### config.mk
export PLATFORM = ihp-sg13g2
export DESIGN_NAME = monitor_cmd_engine
export DESIGN_NICKNAME = d
export VERILOG_FILES = /design/src/rtl/monitor_cmd_engine.sv
export SDC_FILE = /design/constraint.sdc
export NUM_CORES = 1
export LEC_CHECK = 0
export BUFFER_PORTS_ARGS = -buffer_cell sg13g2_buf_2
export CAP_MARGIN = 20
export CORE_ASPECT_RATIO = 0.8
export CORE_MARGIN = 30
export CORE_UTILIZATION = 60
export CTS_CLUSTER_DIAMETER = 60
export DETAILED_ROUTE_END_ITERATION = 8
export PLACE_DENSITY = 0.95
export SETUP_SLACK_MARGIN = 0.2
export SLEW_MARGIN = 5
export SYNTH_ARGS = -nofsm -noshare
export SYNTH_HDL_FRONTEND = slang
export SYNTH_SLANG_ARGS = --single-unit
### constraint.sdc
create_clock -name clk50 -period 2.31 [get_ports clk50]
set_input_delay 0.462 -clock clk50 [delete_from_list [all_inputs] [get_ports clk50]]
set_output_delay 0.462 -clock clk50 [all_outputs]
set_load 0.005 [all_outputs]
### src/rtl/monitor_cmd_engine.sv
// monitor_cmd_engine: UART command engine that lets a controller write or read a bank of byte-wide command registers
// Ports: clk50 sole clock, reset_n synchronous active-low reset;
//   rx_valid/rx_byte/rx_error from the UART receiver, tx_ready/tx_write/tx_byte to the UART transmitter;
//   uart_rts (in) / uart_cts (out) active-low flow control;
//   state/cmd_rw/cmd_id/data_size/busy/err_flag status outputs;
//   reg_wr/reg_sel/reg_idx/reg_wdata/reg_rdata register-bank port (reg_rdata is combinational from sel/idx).
// Build option: define MONITOR_CHECKSUM_EN to add an XOR checksum byte after every payload in both directions.
module monitor_cmd_engine #(
  parameter int NUM_CMDS = 16,
  parameter int MAX_BYTES = 8,
  parameter int TIMEOUT_CYCLES = 50000,
  localparam int SW = NUM_CMDS > 1 ? $clog2(NUM_CMDS) : 1,
  localparam int IW = MAX_BYTES > 1 ? $clog2(MAX_BYTES) : 1,
  localparam int TW = $clog2(TIMEOUT_CYCLES + 1)
) (
  input  logic          clk50,
  input  logic          reset_n,
  input  logic          rx_valid,
  input  logic [7:0]    rx_byte,
  input  logic          rx_error,
  input  logic          tx_ready,
  output logic          tx_write,
  output logic [7:0]    tx_byte,
  input  logic          uart_rts,
  output logic          uart_cts,
  output logic [2:0]    state,
  output logic          cmd_rw,
  output logic [6:0]    cmd_id,
  output logic [7:0]    data_size,
  output logic          reg_wr,
  output logic [SW-1:0] reg_sel,
  output logic [IW-1:0] reg_idx,
  output logic [7:0]    reg_wdata,
  input  logic [7:0]    reg_rdata,
  output logic          busy,
  output logic          err_flag
);
  typedef enum logic [2:0] {
    IDLE       = 3'd0,
    READ_CMD   = 3'd1,
    DATA_BYTES = 3'd2,
    WRITE      = 3'd3,
    READ       = 3'd4,
    RESP       = 3'd5,
    ERROR      = 3'd6
  } state_t;
  state_t state_q, state_d;
  logic cts_q, cts_d, busy_q, busy_d, err_q, err_d;
  logic tx_write_q, tx_write_d, cmd_rw_q, cmd_rw_d;
  logic [7:0] tx_byte_q, tx_byte_d, data_size_q, data_size_d, cnt_q, cnt_d;
  logic [6:0] cmd_id_q, cmd_id_d;
  logic [TW-1:0] tmr_q, tmr_d;
  logic timed;
`ifdef MONITOR_CHECKSUM_EN
  logic [7:0] csum_q, csum_d;
`endif
  assign state = state_q;
  assign uart_cts = cts_q;
  assign busy = busy_q;
  assign err_flag = err_q;
  assign tx_write = tx_write_q;
  assign tx_byte = tx_byte_q;
  assign cmd_rw = cmd_rw_q;
  assign cmd_id = cmd_id_q;
  assign data_size = data_size_q;
  assign reg_sel = cmd_id_q[SW-1:0];
  assign reg_idx = cnt_q[IW-1:0];
  assign reg_wdata = rx_byte;
  always_comb begin
    timed = state_q inside {READ_CMD, DATA_BYTES, WRITE};
    state_d = state_q;
    err_d = err_q;
    tx_write_d = 1'b0;
    tx_byte_d = tx_byte_q;
    cmd_rw_d = cmd_rw_q;
    cmd_id_d = cmd_id_q;
    data_size_d = data_size_q;
    cnt_d = cnt_q;
    reg_wr = 1'b0;
`ifdef MONITOR_CHECKSUM_EN
    csum_d = csum_q;
`endif
    case (state_q)
      IDLE: begin
        if (!uart_rts) begin
          state_d = READ_CMD;
          err_d = 1'b0;
        end
      end
      READ_CMD: begin
        if (rx_valid && !rx_error) begin
          cmd_rw_d = rx_byte[7];
          cmd_id_d = rx_byte[6:0];
          state_d = 32'(rx_byte[6:0]) >= NUM_CMDS ? ERROR : DATA_BYTES;
        end
      end
      DATA_BYTES: begin
        if (rx_valid && !rx_error) begin
          data_size_d = rx_byte;
          cnt_d = '0;
`ifdef MONITOR_CHECKSUM_EN
          // size 0 still exchanges the checksum byte, so it takes the normal payload path
          csum_d = '0;
          state_d = 32'(rx_byte) > MAX_BYTES ? ERROR : cmd_rw_q ? WRITE : READ;
`else
          state_d = 32'(rx_byte) > MAX_BYTES ? ERROR : rx_byte == 8'd0 ? RESP : cmd_rw_q ? WRITE : READ;
`endif
        end
      end
      WRITE: begin
        if (rx_valid && !rx_error) begin
          cnt_d = cnt_q + 8'd1;
`ifdef MONITOR_CHECKSUM_EN
          if (cnt_q == data_size_q) state_d = rx_byte == csum_q ? RESP : ERROR;
          else begin
            reg_wr = 1'b1;
            csum_d = csum_q ^ rx_byte;
          end
`else
          reg_wr = 1'b1;
          state_d = 8'(cnt_q + 8'd1) == data_size_q ? RESP : WRITE;
`endif
        end
      end
      READ: begin
        // one idle cycle between launches so the transmitter can drop tx_ready
        if (tx_ready && !tx_write_q) begin
          tx_write_d = 1'b1;
          cnt_d = cnt_q + 8'd1;
`ifdef MONITOR_CHECKSUM_EN
          tx_byte_d = cnt_q == data_size_q ? csum_q : reg_rdata;
          csum_d = csum_q ^ reg_rdata;
          state_d = cnt_q == data_size_q ? IDLE : READ;
`else
          tx_byte_d = reg_rdata;
          state_d = 8'(cnt_q + 8'd1) == data_size_q ? IDLE : READ;
`endif
        end
      end
      RESP: begin
        if (tx_ready) begin
          tx_write_d = 1'b1;
          tx_byte_d = 8'h06;
          state_d = IDLE;
        end
      end
      ERROR: begin
        if (tx_ready) begin
          tx_write_d = 1'b1;
          tx_byte_d = 8'h15;
          err_d = 1'b1;
          state_d = IDLE;
        end
      end
      default: state_d = IDLE;
    endcase
    // a receive error overrides any byte accepted in the same cycle
    if (timed && rx_error) state_d = ERROR;
    else if (timed && !rx_valid && tmr_q == TW'(TIMEOUT_CYCLES - 1)) state_d = ERROR;
    tmr_d = (!timed || rx_valid || state_d != state_q) ? '0 : tmr_q + 1'b1;
    cts_d = !(state_d inside {READ_CMD, DATA_BYTES, WRITE});
    busy_d = state_d != IDLE;
  end
  always_ff @(posedge clk50) begin
    if (!reset_n) begin
      state_q <= IDLE;
      cts_q <= 1'b1;
      busy_q <= 1'b0;
      err_q <= 1'b0;
      tx_write_q <= 1'b0;
      tx_byte_q <= 8'h00;
      cmd_rw_q <= 1'b0;
      cmd_id_q <= 7'h7F;
      data_size_q <= 8'h00;
      cnt_q <= 8'h00;
      tmr_q <= '0;
`ifdef MONITOR_CHECKSUM_EN
      csum_q <= 8'h00;
`endif
    end else begin
      state_q <= state_d;
      cts_q <= cts_d;
      busy_q <= busy_d;
      err_q <= err_d;
      tx_write_q <= tx_write_d;
      tx_byte_q <= tx_byte_d;
      cmd_rw_q <= cmd_rw_d;
      cmd_id_q <= cmd_id_d;
      data_size_q <= data_size_d;
      cnt_q <= cnt_d;
      tmr_q <= tmr_d;
`ifdef MONITOR_CHECKSUM_EN
      csum_q <= csum_d;
`endif
    end
  end
endmodule

After elaboration in Yosys (flattened, before gate mapping) --
Cells that the tools add are included.
Storage, ports and cells: output and inout port bits 47, bits of input ports 22, flip-flop bits (word level) 55, logic and storage cells 92
Cells by class: order comparisons 2, add/subtract/negate cells 2, equal/unequal tests 18, reduce and logical (&&, ||, !) cells 27, multiplexer cells 31, bitwise gates (word level) 1
Operators with widths (count):
- $mux 8 | 6
- $pmux 8 s3 | 2
- $mux 3 | 14
- $pmux 3 s6 | 1
- $add 16x1->16 const B | 1
- $eq 16x16->1 const B | 1
- $reduce_bool 3->1 | 5
- $eq 3x2->1 const B | 4
- $eq 3x3->1 const B | 3
- $add 8x1->8 const B | 1
- $eq 8x8->1 | 1
- $gt 8x4->1 const B | 1
- $logic_not 8->1 | 1
- $ne 2x2->1 const B | 4
- $reduce_and 4->1 | 2
- $ge 7x5->1 const B | 1
- $eq 3x1->1 const B | 2
- $mux 1 | 6
- $logic_and 1x1->1 | 5
- $logic_not 1->1 | 5
- $ne 2x1->1 const B | 2
- $pmux 1 s2 | 2
- $reduce_and 2->1 | 2
- $reduce_or 2->1 | 2
- other kinds (6) | 7

Logic depth before layout (Yosys ltp) --
Gate-level depths: netlist (run 1).
depth after elaboration 10, depth in mapped cells 10, gate-level depth less buffers 7

Worst setup path before layout (run 1) --
Ideal clock, no wire load.
kind input-to-reg, from input port rx_byte[4], to register tmr_q[8], stages on the path 9, arrival time 1.521 ns, setup slack 0.667 ns, library setup time 0.122 ns, required time 2.188 ns, path through or4_1 or2_1 o21ai_1 nand4_1 nor4_2 o21ai_1 buf_4 buf_8 nor2_1
On the way: longest elaborated chain between the ends 10
Ends and longest elaborated chain:
- from (decl) | line 19 | input logic [7:0] rx_byte,
- parallel branches: the longest is 4 deep, another holds $gt 8x4->1
- $pmux 3 s6 * | line 83 | case (state_q)
- $mux 3 * | line 159 | else if (timed && !rx_valid && tmr_q == TW'(TIMEOUT_CYCLES - 1)) state_d = ERROR;
- $mux 3 * | line 158 | if (timed && rx_error) state_d = ERROR;
- $ne 3x3->1 * | line 160 | tmr_d = (!timed || rx_valid || state_d != state_q) ? '0 : tmr_q + 1'b1;
- $logic_or 1x1->1 * | line 160
- $reduce_or 2->1 (no source line) *
- to (signal assigned) | line 191 | tmr_q <= tmr_d;
- to (decl) | line 52 | logic [TW-1:0] tmr_q, tmr_d;
Every way passes the cells marked *. A chain may end at the register's enable or synchronous reset.

Worst setup path in the final report (run 1) --
from register cnt_q[2], to register tmr_q[12]
On the way: longest elaborated chain between the ends 10
Ends and longest elaborated chain:
- from (decl) | line 50 | logic [7:0] tx_byte_q, tx_byte_d, data_size_q, data_size_d, cnt_q, cnt_d;
- from (signal assigned) | line 190 | cnt_q <= cnt_d;
- $add 8x1->8 * | line 121, 136
- $eq 8x8->1 * | line 121, 136
- $mux 3, on equally long branches | line 121, 136
- $mux 3, on equally long branches | line 111, 127
- $pmux 3 s6 * | line 83
- $mux 3 * | line 159
- $mux 3 * | line 158
- $ne 3x3->1 * | line 160
- $logic_or 1x1->1 * | line 160
- $reduce_or 2->1 (no source line) *
Mark *: on every way between the ends. The rest lies on a longest branch, timed or not.

==> metrics.txt, run 1 <==
CTS sink count=55; Sum Neg Setup Slack=0 ns; GR Util All Layers=0.0639; sw power=537 uW; CP Class=reg2reg; fmax=0.527 GHz; worst vdd ir=4540 uV; Gate power share=0.215; Rows=22; Startpoint Class=flop; ant diodes=0; Required @ worst endpoint=2.43 ns; setup violators final=0; first-pass GRT wire length=17.9 mm; FILL cells=437; Synth top area share=0.478; Gate Count Post-Synth=360; final core utilization=0.739; die height=147 um; Initial Util=0.627; CTS Buf Count=9; leading area contributor after synthesis=dfrbpq_1; Resized cells post-CTS=0; crit-path cells=nand4_1 -> nor2_2 -> mux2_1 -> a221oi_1 -> nor3_2 -> o21ai_1 -> buf_1 -> nor2_1; dpl cells=468; synth cell count leaders=55 x dfrbpq_1, 42 x nand2_1, 38 x nor2_1; leak pwr=171 nW; Max Cap Viol=0; Top FF cell, synth=dfrbpq_1; via count=2,769; Worst Path Buf+Inv=1; Vias/cell=5.79; max-fanout violation count=0; layout cell share with drive strength beyond 1=0.184; average wire per standard cell=24.6 um; fin crit period=1.90 ns; Die Wd=168 um; Syn-to-layout area delta=17.8%; slew margin rel.=0.836; DRC=0; GRT overflow=0; sequential share of power=0.633; endpoint class of the critical path=flop; nets=501; register area share after synthesis=0.478; Largest stage delay, worst path=0.33 ns; n_taps=0; crit path max fanout=7; number of global-route vias before repair=2,688; Post-Synthesis Cell Area=5630 sq um; slowest CP cell=nand4_1; Clock Tree Buf Depth=2; total die area=24,700 sq um; # hold bufs at CTS=0; Yosys warnings=1; post-synth cell types=36; worst slew pin tran=0.411 ns; pwr dens=342 nW/um^2; Ports=69; H-Tree Level Count=3; Int Pwr=1.73 mW; initial antenna violation count=0; Mapped Avg Cell Area=15.6 sq um; Worst EP arrival=2.02 ns; HPWL Detailed=9.60 mm; top post-synthesis cells by area=dfrbpq_1 48%, nand2_1 5.4%, nor2_1 4.9%, a21oi_1 4.8%, buf_1 3.3%; share of total power in the clock network=0.152; Switching Share=0.237; clk slew on worst S/H paths=0.05 ns; post-synthesis register bit count=55; Core ar.=8980 sq um; clock root cell=buf_4; count leader, synth=dfrbpq_1; RePlAce Congestion=0.553; worst hold path type=reg2reg; drt first pass iters=4; status=completed; CTS tree=built; period utilization=0.822; pin count of the biggest net entering global routing=9; CP top delay family=simple AND/OR/NAND/NOR gates; number of DRC markers in iteration 0=241; final hold vios=0; Port Buf Inserts=68; clock latency on the worst-skew pair=0.24 ns; post-CTS setup buffers=0; Layout Skew=0.00796 ns; post-route ant nets=0; RSZ-0062 raised after global routing=no; Final Max Slew Viols=0; DRT Wirelength=11.8 mm; Finished Layout Cells=478
layout by cell type (no fill, tap or decap), types with 9 or more instances in the layout:
| cell type | synthesis | routed |
|---|---|---|
| buf_2 | 2 | 69 |
| xnor2_1 | 12 | 12 |
| buf_4 | 1 | 9 |
| nand3_1 | 10 | 10 |
| nand2_1 | 42 | 42 |
| tiehi | 1 | 55 |
| o21ai_1 | 19 | 19 |
| nor2_1 | 38 | 38 |
| xor2_1 | 10 | 10 |
| buf_1 | 26 | 16 |
| dfrbpq_1 | 55 | 55 |
| a21oi_1 | 30 | 30 |
| nand2b_1 | 14 | 14 |
| inv_1 | 9 | 10 |
| nor2b_1 | 12 | 12 |
routing by layer:
layer   part of all wire  global-route usage  up-vias  wire (um)
Metal1                 -                   -     1446          -
Metal2              0.54               0.166     1228       6400
Metal3              0.42              0.0956       95       4910
Metal4             0.038             0.00163        0        445
Metal5                 0                   0        -          0
power groups by stage:
stage                     Sequential, mW  Clock, mW  Combinational [mW]
final                               1.44      0.345               0.489
after global placement              1.45          0               0.465
after CTS                           1.44      0.350               0.490
after global routing                1.44      0.385               0.546
after detailed placement            1.45          0               0.486
after floorplan                     1.44          0               0.336
path summary, 6_finish.rpt:
path	from	to	slack [ns]	depth (start not counted)
max	cnt_q[2]	tmr_q[12]	0.41	8
min	cmd_id[5]	cmd_id[5]	0.32	2
max reg2reg	cnt_q[2]	tmr_q[12]	0.41	8
min reg2reg	cmd_id[5]	cmd_id[5]	0.32	2
cell families after synthesis:
kind of cell / count (synthesis) / share of synthesized area
and+or+nand+nor: 176 / 0.289
AOI/OAI and AO/OA: 63 / 0.109
DFF: 55 / 0.478
buffers and inverters: 40 / 0.0564
xor gates and xnor gates: 22 / 0.0567
muxes: 3 / 0.00966
other: 1 / 0.00129
worst reg2reg max path: stages, from the launching register on:
cell      delay (ns)
dfrbpq_1        0.25
nand4_1         0.33
nor2_2          0.15
mux2_1          0.21
a221oi_1        0.21
nor3_2          0.11
o21ai_1         0.25
buf_1           0.20
nor2_1          0.07
flip-flops by register name (all words and copies together) (netlist names):
signal	cells
tx_byte	8
cnt_q	8
tmr_q	16
state	3
data_size	8
uart_cts	1
tx_write	1
cmd_rw	1
cmd_id	7
busy	1
err_flag	1
cell type report:
class | instances | area (sq um) | area share
flip-flops and latches | 55 | 2690 | 0.406
repair buffers | 85 | 742 | 0.112
clock buffers | 9 | 131 | 0.0197
multi-input cells | 264 | 2610 | 0.394
clock inverters | 1 | 5.44 | 0.000820
tie cells | 55 | 399 | 0.0602
inverters | 9 | 49.0 | 0.00738
stage by stage:
stage | power, mW | hold WS (ns) | setup slack [ns] | area, sq um
finish | 2.27 | 0.323 | 0.411 | 6640
global route | 2.37 | 0.351 | 0.257 | 6640
CTS | 2.28 | 0.326 | 0.397 | 6640
detailed placement | 1.94 | 0.311 | 0.314 | 6500
global placement | 1.92 | 0.297 | 0.355 | 6500
floorplan | 1.78 | 0.277 | 0.667 | 6030
No activity file was read; power rests on OpenSTA's default activity.
==> run 2: changes to the inputs <==
--- a/config.mk
+++ b/config.mk
@@ -5,14 +5,15 @@
 export SDC_FILE = /design/constraint.sdc
 export NUM_CORES = 1
 export LEC_CHECK = 0
+export ABC_AREA = 1
 export BUFFER_PORTS_ARGS = -buffer_cell sg13g2_buf_2
 export CAP_MARGIN = 20
 export CORE_ASPECT_RATIO = 0.8
 export CORE_MARGIN = 30
-export CORE_UTILIZATION = 60
+export CORE_UTILIZATION = 55
 export CTS_CLUSTER_DIAMETER = 60
 export DETAILED_ROUTE_END_ITERATION = 8
-export PLACE_DENSITY = 0.95
+export PLACE_DENSITY = 0.89
 export SETUP_SLACK_MARGIN = 0.2
 export SLEW_MARGIN = 5
 export SYNTH_ARGS = -nofsm -noshare
==> constraint.sdc (replaced) <==
create_clock -name clk50 -period 1.8 [get_ports clk50]
set_input_delay 0.36 -clock clk50 [delete_from_list [all_inputs] [get_ports clk50]]
set_output_delay 0.36 -clock clk50 [all_outputs]
set_load 0.005 [all_outputs]
==> metrics.txt, run 2 <==
Vias/cell=5.31 (-8.3%); register area=2700 sq um (+0.13%); number of global-route vias before repair=2,763 (+2.8%); Initial Util=0.567 (-0.0598); # hold bufs at CTS=0 (unchanged); leading area contributor after synthesis=dfrbpq_1; max-fanout violation count=0 (unchanged); Largest stage delay, worst path=0.21 ns (-0.12 ns); CP Class=reg2reg; final hold vios=0 (unchanged); Synth top area share=0.490 (+0.0121); number of DRC markers in iteration 0=209 (-13%); Die Wd=172 um (+2.0%); Top FF cell, synth=dfrbpq_1; Ports=69 (unchanged); total die area=25,700 sq um (+3.9%); Gate Count Post-Synth=379 (+5.3%); Core ar.=9680 sq um (+7.8%); Rows=23 (+4.5%); commonest non-fill, non-tap cell in the layout=buf_2; CTS tree=built; period utilization=0.904 (+0.0822); initial antenna violation count=0 (unchanged); Worst EP arrival=1.74 ns (-0.28 ns); CTS Buf Count=9 (unchanged); WHS=0.290 ns (-0.0338 ns); WL Metal3=4.97 mm (+1.3%); nets=537 (+7.2%); via count=2,730 (-1.4%); GR Util All Layers=0.0630 (-0.000847); post-synth cell types=29 (-19%); area of the multi-input gates=2360 sq um (-9.9%); average wire per standard cell=22.9 um (-6.7%); synth cell count leaders=56 x nand2_1, 55 x dfrbpq_1, 44 x inv_1; Clock Tree Buf Depth=2 (unchanged); pin count of the biggest net entering global routing=9 (unchanged); post-synthesis register bit count=55 (unchanged); Required @ worst endpoint=1.92 ns (-0.51 ns); fin crit period=1.63 ns (-0.271 ns); n_taps=0 (unchanged); setup violators final=0 (unchanged); leak pwr=218 nW (+27%); Metal4 WL=344 um (-23%); endpoint class of the critical path=flop; Final Max Slew Viols=0 (unchanged); crit path max fanout=4 (-3); worst slew pin tran=0.333 ns (-0.0775 ns); die height=149 um (+1.9%); Startpoint Class=flop; CTS sink count=55 (unchanged); H-Tree Level Count=3 (unchanged); Max Cap Viol=0 (unchanged); RePlAce Congestion=0.522 (-5.6%); count leader, synth=nand2_1; Syn-to-layout area delta=21.8%; Yosys warnings=1 (unchanged); slew margin rel.=0.867 (+0.0309); worst vdd ir=3540 uV (-22%); crit-path cells=nand2_2 -> nor2_2 -> nand2_2 -> nor2_2 -> nand2_2 -> nand2_1 -> nand2_1 -> nand2_1 -> nand2_1 -> nor2_2 -> nand2_1 -> nand2_1 -> nand3_1 -> nand2_1 -> nand2_2 -> buf_2 -> nor2b_1; commonest cells after routing, fill and taps aside=71 x buf_2, 55 x nand2_1, 55 x tiehi, 53 x dfrbpq_1, 45 x inv_1; Port Buf Inserts=68 (unchanged); Mapped Avg Cell Area=14.5 sq um (-7.4%); HPWL Detailed=9.68 mm (+0.87%); GRT overflow=0 (unchanged); Sum Neg Setup Slack=0 ns (unchanged); slowest CP cell=dfrbpq_2; fmax=0.614 GHz (+17%); layout cell share with drive strength beyond 1=0.214 (+0.0299); DRT Wirelength=11.8 mm (+0.28%); drt first pass iters=4 (unchanged); first-pass GRT wire length=18.0 mm (+0.24%); worst hold path type=in2reg; max reg flops=16 (unchanged); RSZ-0062 raised after global routing=yes; clk slew on worst S/H paths=0.05 ns (about the same); clock latency on the worst-skew pair=0.24 ns (about the same); status=completed; Top Layer Used=Metal4; Top reg by flops=tmr_q; pwr dens=421 nW/um^2 (+23%); post-route ant nets=0 (unchanged); Post-Synthesis Cell Area=5490 sq um (-2.5%); ant diodes=0 (unchanged); DRC=0 (unchanged); FILL cells=482 (+10%); top post-synthesis cells by area=dfrbpq_1 49%, nand2_1 7.4%, a21oi_1 5.4%, nand3_1 4.8%, o21ai_1 4.5%; register area share after synthesis=0.490 (+0.0121); clock root cell=buf_4; Metal2 Wirelength=6.47 mm (+1.1%); Layout Skew=0.00740 ns (-0.000554 ns); total power=2.81 mW (+24%); crit-path most repeated cell=nand2_1
==> run 2: changes by cell type in the layout (fill, tap and decap cells not counted), moves of 6 or more <==
cell / change
o21ai_1: +8
nand3_1: +19
nand2_1: +13
xnor2_1: -6
nor2b_2: +10
nand2_2: +7
a22oi_1: -6
buf_1: +7
inv_1: +35
or3_1: -7
nor2_1: -18
==> run 2: layer usage <==
layer	global-route usage	vias up
Metal5	0	-
Metal1	-	1475
Metal3	0.0997	67
Metal2	0.159	1188
Metal4	0	0
==> run 2: per-stage QoR <==
step | setup WS [ns] | util | instances | instance area [sq um]
3_3_place_gp | 0.112 | 0.669 | 497 | 6470
5_1_grt | 0.0473 | 0.691 | 514 | 6690
6_report | 0.172 | 0.691 | 514 | 6690
2_1_floorplan | 0.322 | - | 433 | 5890
3_5_place_dp | 0.0372 | 0.669 | 497 | 6470
4_1_cts | 0.204 | 0.685 | 510 | 6640
==> run 2: power breakdown <==
part	total [mW]	internal, mW	switching (mW)
combinational	0.536	0.213	0.323
clock	0.440	0.186	0.254
sequential	1.84	1.78	0.0569
total	2.81	2.18	0.634
==> run 2: final timing paths <==
path                     end          from  cells past startpoint  slack (ns)
setup / recovery    tmr_q[1]      cnt_q[1]                     17        0.17
hold / removal    tx_byte[7]  reg_rdata[7]                      3        0.29
hold reg to reg   tx_byte[1]    tx_byte[1]                      2        0.31
setup reg to reg    tmr_q[1]      cnt_q[1]                     17        0.17
==> run 2: cell type report <==
type	instances	share of cell area
clock buffer	9	0.0195
tie	55	0.0597
clock inverter	1	0.000814
sequential	55	0.403
timing repair buffer	95	0.125
inverter	46	0.0396
multi-input combinational	253	0.352
==> run 2: timing repair <==
item / in CTS / in global routing
gates cloned: 0 / 0
endpoints found under the setup margin: 13 / 21
pin swaps: 0 / 3
gates resized for setup: 2 / 6
hold endpoints to repair: 0 / 0
setup buffers: 3 / 4
==> run 2: cells by family after synthesis <==
| logic type | share of synthesized area |
|---|---|
| and+or+nand+nor | 0.280 |
| other | 0.00132 |
| buffers and inverters | 0.0812 |
| AOI/OAI and AO/OA | 0.115 |
| xor gates and xnor gates | 0.0317 |
| DFF | 0.490 |
==> run 2: worst max-delay path, delay by kind of cell, from the launching register on <==
| family | cells | cell delay, ns |
|---|---|---|
| simple gates | 16 | 1.18 |
| flops | 1 | 0.21 |
| buf+inv | 1 | 0.11 |
==> run 3: changes to the inputs <==
--- a/config.mk
+++ b/config.mk
@@ -14,6 +14,7 @@
 export CTS_CLUSTER_DIAMETER = 60
 export DETAILED_ROUTE_END_ITERATION = 8
 export PLACE_DENSITY = 0.89
+export REMOVE_ABC_BUFFERS = 1
 export SETUP_SLACK_MARGIN = 0.2
 export SLEW_MARGIN = 5
 export SYNTH_ARGS = -nofsm -noshare
==> metrics.txt, run 3 (synthesis gave the netlist of run 2 again) <==
total die area=25,700 sq um (unchanged); Max Cap Viol=0 (unchanged); number of DRC markers in iteration 0=225 (+7.7%); Metal4 Usage GRT=0.000529 (+0.000529); hold path start=tx_byte[1]; Startpoint Class=flop; crit path max fanout=7 (+3); period utilization=0.891 (-0.0128); total power=2.83 mW (+0.70%); Required @ worst endpoint=1.91 ns (about the same); via count=2,851 (+4.4%); crit-path cells=nand2_2 -> nor2_2 -> nand2_2 -> nor2_2 -> nand3_1 -> nand2b_1 -> nand3_1 -> nand2_2 -> nand2_2 -> nand2_1 -> nand3_1 -> nand2_1 -> nand2_2 -> buf_8 -> nor2b_1; Clock Tree Buf Depth=2 (unchanged); Ports=69 (unchanged); layout cell share with drive strength beyond 1=0.231 (+0.0171); slowest CP cell=dfrbpq_2; final hold vios=0 (unchanged); n_taps=0 (unchanged); status=completed; average wire per standard cell=22.9 um (about the same); clock latency on the worst-skew pair=0.24 ns (about the same); commonest cells after routing, fill and taps aside=70 x buf_2, 55 x tiehi, 52 x dfrbpq_1, 49 x nand2_1, 44 x inv_1; GR Util All Layers=0.0618 (-0.00120); die height=149 um (unchanged); Syn-to-layout area delta=22.6%; leak pwr=222 nW (+1.9%); Die Wd=172 um (unchanged); number of global-route vias before repair=2,724 (-1.4%); fin crit period=1.60 ns (-0.0231 ns); first-pass GRT wire length=17.7 mm (-1.4%); worst vdd ir=6040 uV (+71%); worst hold path type=reg2reg; max-fanout violation count=0 (unchanged); hold endpoint=tx_byte[1]; drt first pass iters=4 (unchanged); post-route ant nets=0 (unchanged); commonest non-fill, non-tap cell in the layout=buf_2; Worst Path Buf+Inv=1 (unchanged); RSZ-0062 raised after global routing=yes; Top reg by flops=tmr_q; clk slew on worst S/H paths=0.05 ns (about the same); Port Buf Inserts=68 (unchanged); initial antenna violation count=0 (unchanged); endpoint class of the critical path=flop; H-Tree Level Count=3 (unchanged); cell depth of the worst flop-to-flop path=15 (-2); CTS Buf Count=9 (unchanged); CP Class=reg2reg; CTS tree=built; # hold bufs at CTS=0 (unchanged); DRC=0 (unchanged); reg2reg start=cnt_q[1]; Vias/cell=5.54 (+4.2%); setup violators final=0 (unchanged); Worst EP arrival=1.72 ns (-0.02 ns); Core ar.=9680 sq um (unchanged); RePlAce Congestion=0.521 (-0.25%); Layout Skew=0.00590 ns (-0.00150 ns); FF-to-FF End=tmr_q[2]; CP top delay family=simple AND/OR/NAND/NOR gates; CTS sink count=55 (unchanged); ant diodes=0 (unchanged); R2R setup slack=0.20 ns (+0.02 ns); slew margin rel.=0.879 (+0.0116); worst slew pin tran=0.304 ns (-0.0291 ns); crit-path most repeated cell=nand2_2; fmax=0.623 GHz (+1.4%); Initial Util=0.567 (unchanged); GR Util Metal2=0.172 (+0.0134); FILL cells=441 (-8.5%); Sum Neg Setup Slack=0 ns (unchanged); HPWL Detailed=9.56 mm (-1.2%); Rows=23 (unchanged); busiest grt layer=Metal2; GRT overflow=0 (unchanged); max reg flops=16 (unchanged); nets=538 (+0.19%); pwr dens=421 nW/um^2 (about the same); Metal3 Usage GRT=0.0845 (-0.0151); pin count of the biggest net entering global routing=9 (unchanged); Largest stage delay, worst path=0.20 ns (about the same); hold-critical path depth=2 (-1); DRT Wirelength=11.8 mm (+0.17%); WHS=0.292 ns (+0.00209 ns); clock root cell=buf_4; Final Max Slew Viols=0 (unchanged); final core utilization=0.696 (+0.00487)
==> run 3: cell count changes in the layout (fill, tap and decap cells not counted), sizes merged <==
cell,before,now
buf,104,105
==> run 3: worst max path at each step <==
stage	startpoint	endpoint	depth (start not counted)
after CTS	cnt_q[1]	tmr_q[11]	17
final	cnt_q[1]	tmr_q[2]	15
after detailed placement	rx_byte[6]	tmr_q[4]	13
after global placement	rx_byte[6]	tmr_q[2]	13
after global routing	cnt_q[1]	tmr_q[5]	15
after floorplan	rx_valid	tmr_q[0]	11
==> run 3: stage by stage <==
step	instance area [sq um]	cells	setup WS, ns
finish	6740	515	0.195
global route	6740	515	0.0650
CTS	6640	509	0.213
detailed placement	6470	497	0.00316
global placement	6470	497	0.144
floorplan	5700	409	0.176
==> run 3: final cells by class <==
type	instances	area, sq um	area share
tie	55	399	0.0593
timing repair buffer	96	856	0.127
multi-input combinational	253	2380	0.353
inverter	46	267	0.0396
sequential	55	2700	0.401
clock inverter	1	5.44	0.000808
clock buffer	9	131	0.0194
==> run 3: power breakdown <==
group / switching, mW / internal, mW / total, mW
Clock: 0.255 / 0.186 / 0.442
Combinational: 0.335 / 0.220 / 0.555
Sequential: 0.0572 / 1.78 / 1.84
==> run 3: per-layer routing <==
layer,vias up,routed length [um],part of all wire
Metal1,1476,-,-
Metal2,1252,6850,0.58
Metal3,123,4350,0.37
Metal4,0,612,0.052
Metal5,-,0,0
==> run 3: timing repair <==
item,CTS,global route
setup buffers,2,6
gates resized for setup,5,15
setup endpoints to repair,15,19
pin swaps,0,5
==> run 3: worst reg2reg max path: cells and delay by family, from the launching register on <==
| family | cells | stage delay [ns] |
|---|---|---|
| simple gates | 14 | 1.17 |
| flops | 1 | 0.20 |
| buf+inv | 1 | 0.11 |
